<file path="src/rtl/instr_decoder.sv">
// instr_decoder: multi-cycle decoder/sequencer that drives the register file, ALU, SRAM, PC and LCD controls
// Every data/address output is registered and holds its value until a later instruction overwrites it
module instr_decoder (
    input  logic       clk,
    input  logic       sys_rst,
    input  logic       cmd_start,
    input  logic [7:0] instr_byte,
    input  logic [7:0] operand1,
    input  logic [7:0] operand2,
    input  logic       lcd_done,
    input  logic [7:0] reg_a,
    input  logic [7:0] reg_b,
    input  logic [7:0] reg_c,
    input  logic [7:0] reg_d,
    input  logic [7:0] reg_flags,
    input  logic [7:0] res,
    input  logic [7:0] sram_rd_data,
    output logic       pc_hlt,
    output logic       jmp_en,
    output logic [8:0] jmp_addr,
    output logic [1:0] instr_size,
    output logic [7:0] sram_addr,
    output logic       sram_rd_en,
    output logic       sram_wr_en,
    output logic [7:0] sram_wr_data,
    output logic [7:0] lcd_data,
    output logic [7:0] data_loc,
    output logic       loc_req,
    output logic       strt,
    output logic [7:0] reg_wr_data,
    output logic [1:0] reg_wr_addr,
    output logic       reg_wr_en,
    output logic [2:0] alu_inst,
    output logic [7:0] op_1,
    output logic [7:0] op_2
);
    typedef enum logic [2:0] {IDLE, DECODE, EXEC, ALU_WAIT, MEM_WAIT, LCD_WAIT, WB} state_t;
    state_t     r_state, w_next;
    logic [7:0] r_instr, r_op1, r_op2;
    logic [1:0] w_dst, w_src, w_size;
    logic [7:0] w_dst_val, w_src_val;
    logic       w_start, w_alu, w_movr, w_movi, w_ld, w_st, w_jmp, w_out, w_loc, w_hlt, w_unary, w_taken;
    logic       w_unused;
    assign w_dst     = r_instr[3:2];
    assign w_src     = r_instr[1:0];
    assign w_dst_val = w_dst[1] ? (w_dst[0] ? reg_d : reg_c) : (w_dst[0] ? reg_b : reg_a);
    assign w_src_val = w_src[1] ? (w_src[0] ? reg_d : reg_c) : (w_src[0] ? reg_b : reg_a);
    assign w_alu     = r_instr[7];
    assign w_movr    = r_instr[7:4] == 4'b0000;
    assign w_movi    = r_instr[7:4] == 4'b0001;
    assign w_ld      = r_instr[7:4] == 4'b0010;
    assign w_st      = r_instr[7:4] == 4'b0011;
    assign w_jmp     = r_instr[7:2] == 6'b010100;
    assign w_out     = r_instr[7:2] == 6'b010000;
    assign w_loc     = r_instr[7:4] == 4'b0110;
    assign w_hlt     = r_instr == 8'h7F;
    assign w_unary   = r_instr[6:4] == 3'd3 || r_instr[6:5] == 2'b11;
    assign w_taken   = w_src == 2'd0 || (w_src == 2'd1 && reg_flags[1]) ||
                       (w_src == 2'd2 && !reg_flags[1]) || (w_src == 2'd3 && reg_flags[0]);
    assign w_start   = r_state == IDLE && cmd_start && !pc_hlt;
    assign w_size    = ((instr_byte[7:6] == 2'b00 && instr_byte[5:4] != 2'b00) ||
                        instr_byte[7:2] == 6'b010100 || instr_byte[7:4] == 4'b0110) ? 2'd2 : 2'd1;
    // operand2 and the upper flag bits are carried but never consumed
    assign w_unused  = &{1'b0, r_op2, reg_flags[7:2]};

    always_ff @(posedge clk or negedge sys_rst)
        if (!sys_rst) r_state <= IDLE;
        else r_state <= w_next;

    always_comb begin
        w_next = r_state;
        case (r_state)
            IDLE:     w_next = w_start ? DECODE : IDLE;
            DECODE:   w_next = EXEC;
            EXEC:     w_next = w_alu ? ALU_WAIT : w_ld ? MEM_WAIT : (w_out || w_loc) ? LCD_WAIT : IDLE;
            ALU_WAIT: w_next = WB;
            MEM_WAIT: w_next = IDLE;
            LCD_WAIT: w_next = lcd_done ? IDLE : LCD_WAIT;
            default:  w_next = IDLE;
        endcase
    end

    always_ff @(posedge clk or negedge sys_rst) begin
        if (!sys_rst) begin
            {r_instr, r_op1, r_op2} <= '0;
            {pc_hlt, jmp_en, jmp_addr, instr_size} <= '0;
            {sram_addr, sram_rd_en, sram_wr_en, sram_wr_data} <= '0;
            {lcd_data, data_loc, loc_req, strt} <= '0;
            {reg_wr_data, reg_wr_addr, reg_wr_en} <= '0;
            {alu_inst, op_1, op_2} <= '0;
        end else begin
            reg_wr_en  <= 1'b0;
            sram_wr_en <= 1'b0;
            jmp_en     <= 1'b0;
            case (r_state)
                IDLE: if (w_start) begin
                    r_instr    <= instr_byte;
                    r_op1      <= operand1;
                    r_op2      <= operand2;
                    instr_size <= w_size;
                    jmp_addr   <= 9'd0;
                end
                DECODE: begin
                    if (w_alu) begin
                        op_1     <= w_dst_val;
                        op_2     <= w_unary ? 8'd0 : w_src_val;
                        alu_inst <= r_instr[6:4];
                    end
                    if (w_ld || w_st) sram_addr <= r_op1;
                    if (w_ld) sram_rd_en <= 1'b1;
                    if (w_st) sram_wr_data <= w_dst_val;
                end
                EXEC: begin
                    if (w_movr || w_movi) begin
                        reg_wr_addr <= w_dst;
                        reg_wr_data <= w_movr ? w_src_val : r_op1;
                        reg_wr_en   <= 1'b1;
                    end
                    if (w_st) sram_wr_en <= 1'b1;
                    if (w_jmp && w_taken) begin
                        jmp_addr <= {1'b0, r_op1};
                        jmp_en   <= 1'b1;
                    end
                    if (w_out) begin
                        lcd_data <= w_src_val;
                        strt     <= 1'b1;
                    end
                    if (w_loc) begin
                        data_loc <= r_op1;
                        loc_req  <= 1'b1;
                    end
                    if (w_hlt) pc_hlt <= 1'b1;
                end
                MEM_WAIT: begin
                    reg_wr_data <= sram_rd_data;
                    reg_wr_addr <= w_dst;
                    reg_wr_en   <= 1'b1;
                    sram_rd_en  <= 1'b0;
                end
                ALU_WAIT: begin
                    reg_wr_data <= res;
                    reg_wr_addr <= w_dst;
                    reg_wr_en   <= 1'b1;
                end
                LCD_WAIT: if (lcd_done) begin
                    strt    <= 1'b0;
                    loc_req <= 1'b0;
                end
                default: ;
            endcase
        end
    end
endmodule

</file>
<file path="config.mk">
export PLATFORM = asap7
export DESIGN_NAME = instr_decoder
export DESIGN_NICKNAME = d
export VERILOG_FILES = /design/src/rtl/instr_decoder.sv
export SDC_FILE = /design/constraint.sdc
export NUM_CORES = 1
export LEC_CHECK = 0
export ABC_AREA = 1
export BUFFER_PORTS_ARGS = -buffer_cell BUFx4_ASAP7_75t_R
export CAP_MARGIN = 25
export CELL_PAD_IN_SITES_DETAIL_PLACEMENT = 1
export CELL_PAD_IN_SITES_GLOBAL_PLACEMENT = 2
export CORE_UTILIZATION = 36
export CORNER = WC
export CTS_BUF_LIST = BUFx4_ASAP7_75t_R
export DETAILED_ROUTE_END_ITERATION = 10
export PLACE_DENSITY = 0.92
export SLEW_MARGIN = 20
export SYNTH_ARGS = -nofsm -noshare
export SYNTH_HDL_FRONTEND = slang
export SYNTH_SLANG_ARGS = --single-unit
</file>
<file path="constraint.sdc">
# times in ps, capacitances in fF
create_clock -name clk -period 584 [get_ports clk]
set_input_delay 29.2 -clock clk [delete_from_list [all_inputs] [get_ports clk]]
set_output_delay 29.2 -clock clk [all_outputs]
set_load 1 [all_outputs]
</file>
<file path="asap7_excerpts/config.mk">
# Some lines of asap7/config.mk
# The design's config.mk overrides what is set with ?=.
export DONT_USE_CELLS          = *x1p*_ASAP7* *xp*_ASAP7*
export DONT_USE_CELLS          += SDF* ICG*
export IO_PLACER_H             ?= M4
export IO_PLACER_V             ?= M5
export MIN_ROUTING_LAYER       ?= M2
export MIN_CLK_ROUTING_LAYER   ?= M4
export MAX_ROUTING_LAYER       ?= M7
</file>
<file path="asap7_excerpts/tech.lef">
# Some lines of asap7/lef/asap7_tech_1x_201209.lef
LAYER M2
  TYPE ROUTING ;
  DIRECTION HORIZONTAL ;
  WIDTH 0.018 ;
  PITCH 0.045 0.036 ;
END M2
LAYER M3
  TYPE ROUTING ;
  DIRECTION VERTICAL ;
  PITCH 0.036 ;
  WIDTH 0.018 ;
END M3
LAYER M4
  TYPE ROUTING ;
  DIRECTION HORIZONTAL ;
  PITCH 0.048 ;
  WIDTH 0.024 ;
END M4
LAYER M5
  TYPE ROUTING ;
  DIRECTION VERTICAL ;
  PITCH 0.048 ;
  WIDTH 0.024 ;
END M5
LAYER M6
  TYPE ROUTING ;
  DIRECTION HORIZONTAL ;
  PITCH 0.064 ;
  WIDTH 0.032 ;
END M6
LAYER M7
  TYPE ROUTING ;
  DIRECTION VERTICAL ;
  PITCH 0.064 ;
  WIDTH 0.032 ;
  TYPE ROUTING ;
  DIRECTION VERTICAL ;
END M7
# Some lines of asap7/lef/asap7sc7p5t_28_R_1x_220121a.lef
SITE asap7sc7p5t
  CLASS CORE ;
  SIZE 0.054 BY 0.270 ;
END asap7sc7p5t
</file>
<file path="asap7_excerpts/setRC.tcl">
# Some lines of asap7/setRC.tcl
# kohm/um and fF/um, for estimates until the routed wires are extracted.
set_layer_rc -layer M2 -resistance 4.62311E-02 -capacitance 1.84542E-01
set_layer_rc -layer M3 -resistance 3.63251E-02 -capacitance 1.53955E-01
set_layer_rc -layer M4 -resistance 2.03083E-02 -capacitance 1.89434E-01
set_layer_rc -layer M5 -resistance 1.93005E-02 -capacitance 1.71593E-01
set_layer_rc -layer M6 -resistance 1.18619E-02 -capacitance 1.76146E-01
set_layer_rc -layer M7 -resistance 1.25311E-02 -capacitance 1.47030E-01
set_wire_rc -signal -resistance 3.23151E-02 -capacitance 1.73323E-01
set_wire_rc -clock -resistance 5.13971E-02 -capacitance 1.44549E-01
</file>
<file path="asap7_excerpts/cells.lib">
/* Excerpt of the cell library that the flow read, with its values unchanged. Cells: for some kinds
   of gate, the type with the most instances after synthesis of run 1. Some cells of the worst setup
   path after layout of run 1 are included. Delay tables are given for some arcs of that path. Of an
   arc's conditions, only those that set its delay on the path are kept. The other tables are
   samples, cut to their first index points. All files have the units and conditions of the first.
   Everything else is left out. */
/* asap7/lib/NLDM/asap7sc7p5t_INVBUF_RVT_SS_nldm_220122.lib.gz */
library (asap7sc7p5t_INVBUF_RVT_SS_nldm_211120) {
  delay_model : table_lookup;
  capacitive_load_unit (1,ff);
  leakage_power_unit : "1pW";
  time_unit : "1ps";
  voltage_unit : "1V";
  nom_temperature : 100;
  nom_voltage : 0.63;
  operating_conditions (PVT_0P63V_100C) {
    process : 1;
    temperature : 100;
    voltage : 0.63;
  }
  cell (INVx1_ASAP7_75t_R) {
    area : 0.04374;
    leakage_power () {
      value : 707.158;
    }
    pin (Y) {
      direction : output;
      function : "!A";
    }
    pin (A) {
      direction : input;
      capacitance : 0.578766;
      rise_capacitance : 0.578766;
      fall_capacitance : 0.578112;
    }
  }
}
/* asap7/lib/NLDM/asap7sc7p5t_OA_RVT_SS_nldm_211120.lib.gz */
library (asap7sc7p5t_OA_RVT_SS_nldm_211120) {
  lu_table_template (delay_template_7x7_x1) {
    variable_1 : input_net_transition;
    variable_2 : total_output_net_capacitance;
  }
  cell (OAI21x1_ASAP7_75t_R) {
    area : 0.11664;
    pin (Y) {
      direction : output;
      function : "(!A1 * !A2) + (!B)";
      timing () {
        related_pin : "B";
        timing_sense : negative_unate;
        timing_type : combinational;
        when : "(!A1 * A2)";
        cell_fall (delay_template_7x7_x1) {
          index_1 ("5, 10, 20, 40, 80, 160, 320");
          index_2 ("0.72, 1.44, 2.88, 5.76, 11.52, 23.04, 46.08");
          values ( \
            "11.4153, 14.6976, 21.1678, 33.7366, 58.9104, 109.034, 209.31", \
            "12.956, 16.2643, 22.6897, 35.372, 60.4675, 110.628, 210.918", \
            "16.2831, 19.6217, 26.0018, 38.6751, 63.8983, 114.026, 214.193", \
            "21.2404, 25.5968, 32.918, 45.6785, 70.674, 120.624, 220.797", \
            "27.8851, 33.9448, 43.7124, 59.3138, 84.8061, 134.846, 234.697", \
            "37.1255, 45.199, 58.4517, 79.5789, 112.051, 162.29, 262.003", \
            "50.0386, 60.8046, 78.3693, 106.97, 150.131, 216.462, 319.775" \
          );
        }
      }
    }
    pin (A1) {
      direction : input;
      capacitance : 1.02824;
      rise_capacitance : 1.02824;
      fall_capacitance : 1.01848;
    }
    pin (A2) {
      direction : input;
      capacitance : 0.874367;
      rise_capacitance : 0.874367;
      fall_capacitance : 0.872499;
    }
    pin (B) {
      direction : input;
      capacitance : 1.16756;
      rise_capacitance : 1.16664;
      fall_capacitance : 1.16756;
    }
  }
}
/* asap7/lib/NLDM/asap7sc7p5t_SEQ_RVT_SS_nldm_220123.lib */
library (asap7sc7p5t_SEQ_RVT_SS_nldm_220123) {
  power_lut_template (passive_power_template_7x1) {
    variable_1 : input_transition_time;
  }
  cell (DFFASRHQNx1_ASAP7_75t_R) {
    area : 0.37908;
    leakage_power () {
      value : 4004.39;
    }
    pin (QN) {
      direction : output;
      function : "IQN";
    }
    pin (CLK) {
      direction : input;
      capacitance : 0.433982;
      rise_capacitance : 0.433982;
      fall_capacitance : 0.433396;
      internal_power () {
        when : "(!D * !RESETN * !SETN * !QN)";
        rise_power (passive_power_template_7x1) {
          index_1 ("5, 10");
          values ( \
            "0.212268, 0.210696" \
          );
        }
      }
    }
    pin (D) {
      direction : input;
      capacitance : 0.527811;
      rise_capacitance : 0.527811;
      fall_capacitance : 0.521693;
    }
    pin (RESETN) {
      direction : input;
      capacitance : 0.704025;
      rise_capacitance : 0.704025;
      fall_capacitance : 0.701066;
    }
    pin (SETN) {
      direction : input;
      capacitance : 1.02641;
      rise_capacitance : 1.02641;
      fall_capacitance : 1.0259;
    }
    ff (IQN,IQNN) {
      clear : "!SETN";
      clocked_on : "CLK";
      next_state : "!D";
      preset : "!RESETN";
    }
  }
}
/* asap7/lib/NLDM/asap7sc7p5t_SIMPLE_RVT_SS_nldm_211120.lib.gz */
library (asap7sc7p5t_SIMPLE_RVT_SS_nldm_211120) {
  lu_table_template (delay_template_7x7_x1) {
    variable_1 : input_net_transition;
    variable_2 : total_output_net_capacitance;
  }
  power_lut_template (power_template_7x7_x1) {
    variable_1 : input_transition_time;
    variable_2 : total_output_net_capacitance;
  }
  cell (NOR2x1_ASAP7_75t_R) {
    area : 0.08748;
    leakage_power () {
      value : 1352.53;
    }
    pin (Y) {
      direction : output;
      function : "(!A * !B)";
      timing () {
        related_pin : "B";
        timing_sense : negative_unate;
        timing_type : combinational;
        cell_rise (delay_template_7x7_x1) {
          index_1 ("5, 10, 20, 40, 80, 160, 320");
          index_2 ("0.72, 1.44, 2.88, 5.76, 11.52, 23.04, 46.08");
          values ( \
            "12.1889, 16.9342, 26.1668, 44.5129, 81.1016, 154.208, 300.317", \
            "13.4956, 18.2622, 27.5688, 45.9378, 82.7083, 155.675, 301.895", \
            "16.5138, 21.2471, 30.6211, 48.9933, 85.4895, 158.619, 304.702", \
            "20.4932, 26.8619, 36.9603, 55.316, 91.9271, 164.929, 310.919", \
            "25.4163, 33.7926, 47.462, 68.3238, 104.858, 177.894, 323.032", \
            "30.898, 42.3245, 60.5409, 88.2329, 130.883, 203.894, 349.498", \
            "36.5327, 51.5052, 75.9461, 112.316, 169.817, 256.109, 400.973" \
          );
        }
      }
      internal_power () {
        related_pin : "B";
        rise_power (power_template_7x7_x1) {
          index_1 ("5, 10");
          index_2 ("0.72, 1.44, 2.88");
          values ( \
            "0.179063, 0.181669, 0.1831", \
            "0.174262, 0.177388, 0.180003" \
          );
        }
      }
    }
    pin (A) {
      direction : input;
      capacitance : 0.940205;
      rise_capacitance : 0.913092;
      fall_capacitance : 0.940205;
    }
    pin (B) {
      direction : input;
      capacitance : 0.955654;
      rise_capacitance : 0.955654;
      fall_capacitance : 0.953931;
    }
  }
}
</file>
* Cells and area after synthesis of run 1, for the excerpt's cell types
** Cells by type
- INVx1 :: number 111, total area 4.855 um^2
- DFFASRHQNx1 :: number 97, total area 36.771 um^2
- NOR2x1 :: number 75, total area 6.561 um^2
- OAI21x1 :: number 31, total area 3.616 um^2
- other types (24) :: number 324, total area 32.440 um^2
- total :: number 638, total area 84.243 um^2

* Cell delays on the worst setup path of the routed design of run 1
With extracted wires. A load is pins plus wire; the timer also models wire resistance, so a delay can differ from the table's value at that load.
** Start of the path
- Kind :: register to register
- Launch clock arrival :: 96.6 ps
** Arc by arc
- DFFASRHQNx1 :: pins CLK->QN, edge in and out rise->fall, input wire delay 0.0 ps, input slew 42.7 ps, fanout 8, load capacitance 8.37 fF, cell delay 151.6 ps, output arrival 248.2 ps
- INVx2 :: pins A->Y, edge in and out fall->rise, input wire delay 1.2 ps, input slew 116.8 ps, fanout 3, load capacitance 2.36 fF, cell delay 35.9 ps, output arrival 285.3 ps
- NOR2x1 :: pins B->Y, edge in and out rise->fall, input wire delay 0.2 ps, input slew 45.8 ps, fanout 4, load capacitance 5.01 fF, cell delay 46.3 ps, output arrival 331.8 ps
- NAND2x2 :: pins B->Y, edge in and out fall->rise, input wire delay 0.4 ps, input slew 74.2 ps, fanout 9, load capacitance 10.14 fF, cell delay 64.5 ps, output arrival 396.7 ps
- OAI21x1 :: pins B->Y, edge in and out rise->fall, input wire delay 0.4 ps, input slew 92.7 ps, fanout 8, load capacitance 8.52 fF, cell delay 75.0 ps, output arrival 472.1 ps
- NOR2x1 :: pins B->Y, edge in and out fall->rise, input wire delay 0.6 ps, input slew 105.4 ps, fanout 1, load capacitance 1.68 fF, cell delay 38.9 ps, output arrival 511.7 ps
- NAND2x1 :: pins A->Y, edge in and out rise->fall, input wire delay 0.4 ps, input slew 53.0 ps, fanout 1, load capacitance 1.30 fF, cell delay 23.5 ps, output arrival 535.6 ps
- AOI21x1 :: pins A2->Y, edge in and out fall->rise, input wire delay 0.2 ps, input slew 23.6 ps, fanout 1, load capacitance 0.60 fF, cell delay 18.7 ps, output arrival 554.5 ps
** End of the path
- Arrival :: 554.5 ps
- Data required time :: 653.4 ps
- Setup slack :: 98.9 ps

==> results by group, run 1 <==
Routing
  • M4 WL: 164 um
  • WL/cell: 2.00 um
  • TritonRoute pass-1 iters: 4
  • WL final: approximately 2.1 mm
  • Via/cell ratio: 6.16
  • Initial drt markers: 109
  • DRT M2 WL: 808 um
  • DRC Markers: 0
  • Post-route ant nets: 0
  • Routed via count: ~6400
  • M3 wire len: 993 um

Timing
  • Final Setup Violations: 0
  • Worst slew pin tran: approximately 240 ps
  • Final period utilization: 0.831
  • Final Hold Viols: 0
  • RSZ-0062 raised after global routing: no
  • Min Tclk post-route: 485 ps
  • Final TNS setup: 0 ps
  • Max Clock Freq: 2060 MHz
  • Clk_skew: approximately 6.6 ps
  • Slew Limit Fails: 0
  • Relative slew slack: 0.263

Die
  • Row cnt: 56
  • Die W: 17.3 um
  • Starting Density: 0.366
  • Core footprint: 230 um2
  • Die height: 17.3 um
  • Io pins: 163
  • Die area: approximately 300 um2

Placed design
  • Post-DP HPWL: between 1.5 and 2 mm
  • Count of buffers from port buffering: 147
  • GP Congestion: about 0.55

Layout
  • Fin util: 0.478
  • ANT cells: 0
  • Area grow syn2layout: 30.7%
  • Share of layout cells above drive strength 1: 0.348
  • Nets@finish: 1010

Clock network
  • Resized cells post-CTS: 0
  • CTS root buffer: BUFx4
  • CTS buffer count: 9
  • CTS tree: built
  • CTS max path bufs: 2
  • Clk slew on worst S/H paths: 44 ps
  • Clock sink count: 97
  • H-Tree Depth: 3
  • Clk Latency, worst-skew pair: between 90 and 100 ps

Critical path
  • Setup CP Type: flop to flop
  • Critical path peak fanout: 9
  • Critical path's top delay family: simple AND/OR/NAND/NOR gates
  • Arrival time at the worst endpoint: 555 ps
  • CP dominant cell by count: NOR2x1
  • Crit-path cells: INVx2 > NOR2x1 > NAND2x2 > OAI21x1 > NOR2x1 > NAND2x1 > AOI21x1
  • Slowest Stage Delay on Critical Path: about 150 ps
  • CP Capture Type: flop
  • Worst path slowest cell: DFFASRHQNx1
  • Worst setup SP type: flop
  • CP required: between 600 and 700 ps
  • WP buf/inv: 1

GRT
  • Largest net degree at the start of global routing: 39
  • Global-route wire length before repair: 3.26 mm
  • Overflow after GRT: 0
  • Total global-route track usage: 0.0858
  • Vias in the first global route: 6324

Hold path
  • Worst Hold Class: input pin to flop

Run status
  • Status: finished clean

Logic synthesis
  • Cells after synthesis: 638
  • Register area share after synthesis: 0.436
  • Mapped cell area: 84.2 um2
  • Syn avg cell area: 0.132 um2
  • Synth cell types: 28
  • FF+latch count, synth: 97
  • Synth warn: 1

Pwr
  • Leakage power: roughly 1100 nW
  • Max VDD drop: 2330 uV
  • Power Dens Cells: 8390 nW/um2

Flow run
  • Max cap viols: 0
[timing repair]
item                      4_1_cts  5_1_grt
hold endpoints to repair       85        0
hold buffers                   50        0
setup buffers                   0        0
[per-stage QoR]
step	hold slack, ps	cells	setup slack [ps]	power (mW)	area [um2]
after floorplan	0.952	734	154	0.695	88.4
after global placement	77.7	977	116	0.837	105
after detailed placement	78.2	977	108	0.843	105
after CTS	2.55	1042	99.7	0.929	110
after global routing	0.848	1042	77.6	0.966	110
final	6.20	1042	98.9	0.923	110
[report_power, final]
part | switching [mW] | total, mW | internal (mW)
registers | 0.0473 | 0.290 | 0.243
logic | 0.289 | 0.552 | 0.262
clock network | 0.0544 | 0.0808 | 0.0263
total | 0.391 | 0.923 | 0.531
[synth_stat cells]
master       count  area share
BUFx6f           5      0.0087
OA21x2          34       0.041
AND3x1           6      0.0062
AND4x1           3      0.0036
NOR2x1          75       0.078
DFFASRHQNx1     97        0.44
TIELOx1          1     0.00052
AOI211x1         8       0.017
AND2x2          46       0.048
OA211x2          1      0.0014
INVx2            5      0.0035
BUFx2           15       0.013
NAND2x1         68       0.071
AO22x1           1      0.0016
AO21x1          49       0.051
BUFx3            7      0.0073
OAI21x1         31       0.043
BUFx12f          1      0.0031
INVx1          111       0.058
NOR2x2           7       0.012
OR4x1            1      0.0012
NAND3x1          3      0.0057
OR3x1            2      0.0021
OAI22x1          8       0.014
OR2x2            1      0.0010
NAND2x2          6       0.010
TIEHIx1          1     0.00052
AOI21x1         45       0.062
[state kept, by name, summed over array words and instances, names as in the netlist, 2 cells and up]
| name | flops |
|---|---|
| r_instr | 8 |
| jmp_addr | 8 |
| r_op1 | 8 |
| reg_wr_addr | 2 |
| instr_size | 2 |
| reg_wr_data | 8 |
| sram_wr_data | 8 |
| r_state | 3 |
| data_loc | 8 |
| sram_addr | 8 |
| op_1 | 8 |
| op_2 | 8 |
| lcd_data | 8 |
| alu_inst | 3 |
[final cells by class]
cell class	instances	area, um2
tie	98	4.29
inverter	116	5.15
clock inverter	6	0.539
multi-input combinational	395	39.5
timing repair buffer	209	19.6
sequential	97	36.8
fill	1601	120
clock buffer	9	0.919
tap	112	3.27
[cell families after synthesis]
logic type             synth area share
AOI/OAI and AO/OA                 0.231
other                           0.00104
and+or+nand+nor                   0.239
buffers and inverters            0.0931
DFF                               0.436
[worst reg2reg max path: cells and delay by family (launching register included)]
family	cells	stage delay [ps]
and+or+nand+nor	4	175
AOI/OAI and AO/OA	2	94
DFF	1	152
buffers and inverters	1	37
[layout by cell type (no fill, tap or decap)]
cell / n
AND2x2: 46
AND3x1: 6
AND4x1: 3
AO21x1: 49
AO22x1: 1
AOI211x1: 8
AOI21x1: 45
BUFx2: 60
BUFx3: 1
BUFx4: 156
BUFx6f: 1
DFFASRHQNx1: 97
INVx1: 111
INVx2: 6
INVx3: 1
INVx4: 2
INVx6: 2
NAND2x1: 68
NAND2x2: 6
NAND3x1: 3
NOR2x1: 75
NOR2x2: 7
OA211x2: 1
OA21x2: 34
OAI21x1: 31
OAI22x1: 8
OR2x2: 1
OR3x1: 2
OR4x1: 1
TIEHIx1: 97
TIELOx1: 1
[routing by layer]
layer,global-route usage,up-vias
M4,0.0270,119
M1,-,2462
M7,0,-
M5,0.0329,2
M3,0.170,323
M2,0.192,3508
M6,0,0
[worst paths after layout]
kind,from,to,slack (ps),cells after the start
setup / recovery,r_state[2],reg_wr_data[2],99,7
hold / removal,reg_flags[0],jmp_en,6,4
setup reg to reg,r_state[2],reg_wr_data[2],99,7
hold reg to reg,reg_wr_addr[1],reg_wr_addr[1],83,1
max in group asynchronous,sys_rst,jmp_addr[5],398,5
min in group asynchronous,sys_rst,op_2[1],17,4
No activity file was read; power rests on OpenSTA's default activity.
==> inputs of run 2 (changes only) <==
ABC_AREA = 0   (was 1)
CORE_UTILIZATION = 32   (was 36)
PLACE_DENSITY = 0.88   (was 0.92)
clock period = 410 ps   (was 584 ps; I/O delays follow)
==> results by group, run 2 <==
Critical path
  • Crit-path cells: BUFx3 > OR4x1 > OA31x2 > OR3x1 > OAI21x1 (was INVx2 > NOR2x1 > NAND2x2 > OAI21x1 > NOR2x1 > NAND2x1 > AOI21x1)
  • R2R depth: 5 (was 7)
  • Worst setup SP type: flop (unchanged)
  • CP Capture Type: flop (unchanged)
  • FF-to-FF Start: r_state[1] (was r_state[2])
  • Worst path slowest cell: DFFASRHQNx1 (unchanged)
  • Reg2Reg Capture Point: jmp_addr[6] (was reg_wr_data[2])
  • WP buf/inv: 1 (unchanged)
  • CP required: 480 ps (was 653 ps)
  • Critical path peak fanout: 8 (was 9)
  • Slowest Stage Delay on Critical Path: 129 ps (was 152 ps)
  • Setup CP Type: flop to flop (unchanged)
  • R2r setup slk: 4 ps (was 99 ps)
  • Critical path's top delay family: flip-flops (was simple AND/OR/NAND/NOR gates)
  • Arrival time at the worst endpoint: 476 ps (was 555 ps)

Logic synthesis
  • Cells after synthesis: 555 (was 638)
  • Mapped cell area: 77.0 um2 (was 84.2 um2)
  • Main synth FF type: DFFASRHQNx1 (unchanged)
  • Register area share after synthesis: 0.478 (was 0.436)
  • FF+latch count, synth: 97 (unchanged)
  • Most numerous cell in the Yosys netlist: INVx1 (unchanged)
  • Post-synth top area cell: DFFASRHQNx1 (unchanged)
  • Share of the synthesized area in the top cell type: 0.478 (was 0.436)
  • Synth cell types: 33 (was 28)
  • Synth area leaders: DFFASRHQNx1 (48%), AO21x1 (6.3%), INVx1 (5.9%) (was DFFASRHQNx1 (44%), NOR2x1 (7.8%), NAND2x1 (7.1%))
  • Syn avg cell area: 0.139 um2 (was 0.132 um2)
  • Synth warn: 1 (unchanged)
  • Most frequent cells after synthesis: INVx1 (103), DFFASRHQNx1 (97), AO21x1 (55) (was INVx1 (111), DFFASRHQNx1 (97), NOR2x1 (75))
  • Asr flop ratio synth: 1.00 (unchanged)

Placed design
  • Placed Instances: 905 (was 977)
  • Count of buffers from port buffering: 147 (unchanged)
  • GP Congestion: 0.555 (was 0.545)
  • Post-DP HPWL: 1.54 mm (was 1.63 mm)
  • Placed Area: 98.9 um2 (was 105 um2)

Die
  • Die area: 307 um2 (was 299 um2)
  • Starting Density: 0.324 (was 0.366)
  • Die height: 17.5 um (was 17.3 um)
  • Die W: 17.5 um (was 17.3 um)
  • Io pins: 163 (unchanged)
  • Core footprint: 238 um2 (was 230 um2)
  • Row cnt: 57 (was 56)

Routing
  • DRC Markers: 0 (unchanged)
  • Via/cell ratio: 6.28 (was 6.16)
  • Post-route ant nets: 0 (unchanged)
  • M3 wire len: 952 um (was 993 um)
  • Routed via count: 6118 (was 6414)
  • DRT M2 WL: 791 um (was 808 um)
  • WL/cell: 2.06 um (was 2.00 um)
  • Initial drt markers: 148 (was 109)
  • TritonRoute pass-1 iters: 4 (unchanged)
  • M4 WL: 161 um (was 164 um)
  • WL final: 2.01 mm (was 2.08 mm)

GRT
  • Vias in the first global route: 5829 (was 6324)
  • Global-route wire length before repair: 3.08 mm (was 3.26 mm)
  • Total global-route track usage: 0.0797 (was 0.0858)
  • Largest net degree at the start of global routing: 47 (was 39)
  • Overflow after GRT: 0 (unchanged)

Timing
  • Clk_skew: 6.54 ps (was 6.63 ps)
  • Slew Limit Fails: 0 (unchanged)
  • Final Hold Viols: 0 (unchanged)
  • Final period utilization: 0.990 (was 0.831)
  • Final TNS setup: 0 ps (unchanged)
  • Max Clock Freq: 2460 MHz (was 2060 MHz)
  • Min Tclk post-route: 406 ps (was 485 ps)
  • Relative slew slack: 0.605 (was 0.263)
  • Final Setup Violations: 0 (unchanged)
  • RSZ-0062 raised after global routing: yes (was no)
  • Worst slew pin tran: 126 ps (was 236 ps)

Layout
  • Post-route insts no fill: 974 (was 1042)
  • Share of layout cells above drive strength 1: 0.386 (was 0.348)
  • ANT cells: 0 (unchanged)
  • Fin util: 0.443 (was 0.478)
  • Most frequent cells in the layout: BUFx4 (156), INVx1 (102), DFFASRHQNx1 (97), TIEHIx1 (97), BUFx2 (61) (was BUFx4 (156), INVx1 (111), DFFASRHQNx1 (97), TIEHIx1 (97), NOR2x1 (75))
  • Final Cell Area: 105 um2 (was 110 um2)
  • Number of fill cells: 1556 (was 1601)
  • Nets@finish: 939 (was 1010)
  • Area grow syn2layout: 36.7% (was 30.7%)
  • Commonest non-fill, non-tap cell in the layout: BUFx4 (unchanged)

Pwr
  • Max VDD drop: 3370 uV (was 2330 uV)
  • Leakage power: 1100 nW (was 1150 nW)
  • Power Dens Cells: 12200 nW/um2 (was 8390 nW/um2)
  • Final Power: 1.28 mW (was 0.923 mW)

Clock network
  • CTS buffer count: 9 (unchanged)
  • Clock sink count: 97 (unchanged)
  • Clk slew on worst S/H paths: 47 ps (was 44 ps)
  • H-Tree Depth: 3 (unchanged)
  • CTS root buffer: BUFx4 (unchanged)
  • CTS tree: built (unchanged)
  • CTS max path bufs: 2 (unchanged)
  • Clk Latency, worst-skew pair: 98 ps (was 97 ps)

Run status
  • Status: finished clean (unchanged)

Flow run
  • Max cap viols: 0 (unchanged)

Hold path
  • WHS Endpoint: reg_wr_data[2] (was jmp_en)
  • Hold path start: sram_rd_data[2] (was reg_flags[0])
  • Hold depth: 3 (was 4)
  • Worst Hold Class: input pin to flop (unchanged)
[run 2: cell count changes after synthesis, moves of 14 or more]
cell	delta
NOR2x1	-30
AND2x2	-38
OAI21x1	-20
AOI21x1	-29
AND3x1	+14
NAND2x1	-27
OA211x2	+17
[run 2: timing repair]
item | 4_1_cts | 5_1_grt
endpoints found under the hold margin | 74 | 3
hold buffers | 44 | 3
pin swaps | 1 | 2
setup buffers | 2 | 4
setup endpoints to repair | 16 | 33
[run 2: cell type report]
| type | instances | area (um2) | share of cell area |
|---|---|---|---|
| clock buffer | 9 | 0.919 | 0.00873 |
| clock inverter | 7 | 1.17 | 0.0111 |
| inverter | 109 | 4.87 | 0.0463 |
| multi-input combinational | 314 | 32.2 | 0.306 |
| sequential | 97 | 36.8 | 0.349 |
| tap | 114 | 3.32 | 0.0316 |
| tie | 98 | 4.29 | 0.0407 |
| timing repair buffer | 226 | 21.7 | 0.206 |
[run 2: stage by stage]
step / hold WS, ps / worst slack (ps)
finish: 5.01 / 4.00
global route: 0.545 / -3.18
CTS: 0.440 / 1.07
detailed placement: 68.5 / -10.3
global placement: 68.7 / -1.20
floorplan: -7.75 / 13.8
[run 2: report_power, final]
group	switching [mW]	internal (mW)	total, mW
Clock	0.0846	0.0408	0.125
Combinational	0.329	0.386	0.716
Sequential	0.0799	0.363	0.443
Total	0.494	0.789	1.28
[run 2: worst register-to-register path, stage delays in order, from the launching register on]
cell         delay [ps]
DFFASRHQNx1         129
BUFx3                47
OR4x1                73
OA31x2               60
OR3x1                56
OAI21x1              14
[run 2: cells by family after synthesis]
| family | Yosys count | synth area share |
|---|---|---|
| compound gates | 161 | 0.233 |
| simple gates | 153 | 0.182 |
| buf+inv | 142 | 0.106 |
| flops | 97 | 0.478 |
| other cells | 2 | 0.00114 |
[run 2: worst max-delay path by stage]
stage,startpoint,endpoint,cells past startpoint
floorplan,r_state[1],data_loc[0],5
global placement,r_state[1],reg_wr_data[6],4
detailed placement,r_state[1],reg_wr_data[3],4
CTS,r_state[1],jmp_addr[5],5
global route,r_state[1],jmp_addr[2],5
finish,r_state[1],jmp_addr[6],5
[run 2: metal layers]
metal | track usage | share of wire
M2 | 0.188 | 0.39
M3 | 0.154 | 0.47
M4 | 0.0213 | 0.080
M5 | 0.0291 | 0.049
M6 | 0 | 0
M7 | 0 | 0
==> inputs of run 3 (changes only) <==
REMOVE_ABC_BUFFERS = 1   (was unset)
==> results by group, run 3 (synthesized netlist as in run 2, its figures left out) <==
Layout
  • Most frequent cells in the layout: BUFx4 (156), INVx1 (101), DFFASRHQNx1 (97), TIEHIx1 (97), BUFx2 (72) (was BUFx4 (156), INVx1 (102), DFFASRHQNx1 (97), TIEHIx1 (97), BUFx2 (61))
  • Share of layout cells above drive strength 1: 0.394 (was 0.386)
  • Nets@finish: 948 (was 939)
  • Fin util: 0.447 (was 0.443)
  • Area grow syn2layout: 38.0% (was 36.7%)
  • ANT cells: 0 (unchanged)
  • Commonest non-fill, non-tap cell in the layout: BUFx4 (unchanged)
  • Final Cell Area: 106 um2 (was 105 um2)

Clock network
  • CTS buffer count: 9 (unchanged)
  • Clk Latency, worst-skew pair: 102 ps (was 98 ps)
  • CTS tree: built (unchanged)
  • Clock sink count: 97 (unchanged)
  • H-Tree Depth: 3 (unchanged)
  • CTS root buffer: BUFx4 (unchanged)
  • Clk slew on worst S/H paths: 49 ps (was 47 ps)
  • CTS max path bufs: 2 (unchanged)

Routing
  • Initial drt markers: 142 (was 148)
  • TritonRoute pass-1 iters: 4 (unchanged)
  • M4 WL: 147 um (was 161 um)
  • Routed via count: 6162 (was 6118)
  • Post-route ant nets: 0 (unchanged)
  • WL final: 2.08 mm (was 2.01 mm)
  • WL/cell: 2.11 um (was 2.06 um)
  • DRT M2 WL: 811 um (was 791 um)
  • Via/cell ratio: 6.27 (was 6.28)
  • DRC Markers: 0 (unchanged)
  • M3 wire len: 1.01 mm (was 952 um)

GRT
  • Total global-route track usage: 0.0832 (was 0.0797)
  • Vias in the first global route: 5983 (was 5829)
  • Global-route wire length before repair: 3.18 mm (was 3.08 mm)
  • Overflow after GRT: 0 (unchanged)
  • Largest net degree at the start of global routing: 48 (was 47)

Die
  • Die W: 17.5 um (unchanged)
  • Core footprint: 238 um2 (unchanged)
  • Die area: 307 um2 (unchanged)
  • Die height: 17.5 um (unchanged)
  • Io pins: 163 (unchanged)
  • Starting Density: 0.324 (unchanged)
  • Row cnt: 57 (unchanged)

Timing
  • Clk_skew: 8.68 ps (was 6.54 ps)
  • Worst slew pin tran: 129 ps (was 126 ps)
  • Final TNS setup: 0 ps (unchanged)
  • Final Setup Violations: 0 (unchanged)
  • Final Hold Viols: 0 (unchanged)
  • Relative slew slack: 0.598 (was 0.605)
  • Final hold slack: 5.66 ps (was 5.01 ps)
  • RSZ-0062 raised after global routing: no (was yes)
  • Final period utilization: 0.975 (was 0.990)
  • Slew Limit Fails: 0 (unchanged)
  • Max Clock Freq: 2500 MHz (was 2460 MHz)
  • Min Tclk post-route: 400 ps (was 406 ps)

Pwr
  • Power Dens Cells: 12100 nW/um2 (was 12200 nW/um2)
  • NetSw: 0.495 mW (was 0.494 mW)
  • Comb power frac: 0.558 (was 0.557)
  • Final Power: 1.29 mW (was 1.28 mW)
  • Internal power: 0.791 mW (was 0.789 mW)
  • Sw Ratio: 0.385 (was 0.384)
  • Max VDD drop: 3140 uV (was 3370 uV)
  • Seq pwr share: 0.343 (was 0.345)
  • Leakage power: 1110 nW (was 1100 nW)
  • Clock network fraction of total power: 0.099 (was 0.098)

Placed design
  • GP Congestion: 0.530 (was 0.555)
  • Placed Area: 99.0 um2 (was 98.9 um2)
  • Post-DP HPWL: 1.57 mm (was 1.54 mm)
  • Count of buffers from port buffering: 147 (unchanged)

Critical path
  • Worst setup SP type: flop (unchanged)
  • CP Capture Type: flop (unchanged)
  • Worst path slowest cell: DFFASRHQNx1 (unchanged)
  • Setup CP Type: flop to flop (unchanged)
  • Critical path's top delay family: compound AO/OA/AOI/OAI gates (was flip-flops)
  • Critical path peak fanout: 11 (was 8)
  • Slowest Stage Delay on Critical Path: 109 ps (was 129 ps)
  • WP buf/inv: 2 (was 1)
  • Arrival time at the worst endpoint: 473 ps (was 476 ps)
  • CP required: 484 ps (was 480 ps)
  • Crit-path cells: BUFx2 > OA211x2 > NOR2x2 > AO221x1 > BUFx2 > OA22x2 (was BUFx3 > OR4x1 > OA31x2 > OR3x1 > OAI21x1)
  • CP dominant cell by count: BUFx2

Flow run
  • Max cap viols: 0 (unchanged)

Run status
  • Status: finished clean (unchanged)

Hold path
  • Worst Hold Class: input pin to flop (unchanged)
run 3: per-layer routing:
metal | vias to the layer above | GRT usage | share of wire
M1 | 2327 | - | -
M2 | 3416 | 0.186 | 0.39
M3 | 315 | 0.170 | 0.49
M4 | 104 | 0.0203 | 0.071
M5 | 0 | 0.0319 | 0.052
M6 | 0 | 0 | 0
M7 | - | 0 | 0
run 3: final timing paths:
check                              start               to  slack, ps  cells after the start
setup / recovery              r_state[2]   reg_wr_data[1]         10                      6
hold / removal             instr_byte[6]       r_instr[6]          6                      4
setup reg to reg              r_state[2]   reg_wr_data[1]         10                      6
hold reg to reg              jmp_addr[2]      jmp_addr[2]         82                      1
max in group asynchronous        sys_rst  sram_wr_data[2]        320                      5
min in group asynchronous        sys_rst           jmp_en         24                      5
run 3: power groups by stage:
stage	sequential [mW]	combinational (mW)	clock (mW)
finish	0.442	0.718	0.127
global route	0.450	0.757	0.136
CTS	0.443	0.715	0.130
detailed placement	0.452	0.697	0
global placement	0.451	0.692	0
floorplan	0.465	0.418	0
run 3: layout make-up:
class,instances,area (um2)
Multi-Input combinational cell,314,32.4
Clock buffer,9,0.919
Timing Repair Buffer,235,22.3
Inverter,109,4.88
Clock inverter,7,1.36
Fill cell,1586,131
Tie cell,98,4.29
Sequential cell,97,36.8
Tap cell,114,3.32
run 3: per-stage QoR:
stage                     setup WS [ps]  std cells
after CTS                          1.45        974
after global routing              0.310        983
final                              10.4        983
after detailed placement          -2.31        909
after global placement            -2.90        909
after floorplan                    -180        618
run 3: worst reg2reg max path: cells and delay by family, from the launching register on:
family,cells,stage delay [ps]
buf+inv,2,77
compound gates,3,144
flops,1,109
simple gates,1,43
run 3: repair_timing:
action / 4_1_cts / 5_1_grt
setup endpoints to repair: 24 / 33
pin swaps: 0 / 2
cloned: 0 / 0
hold endpoints to repair: 75 / 6
hold buffers: 47 / 6
setup buffers: 2 / 3
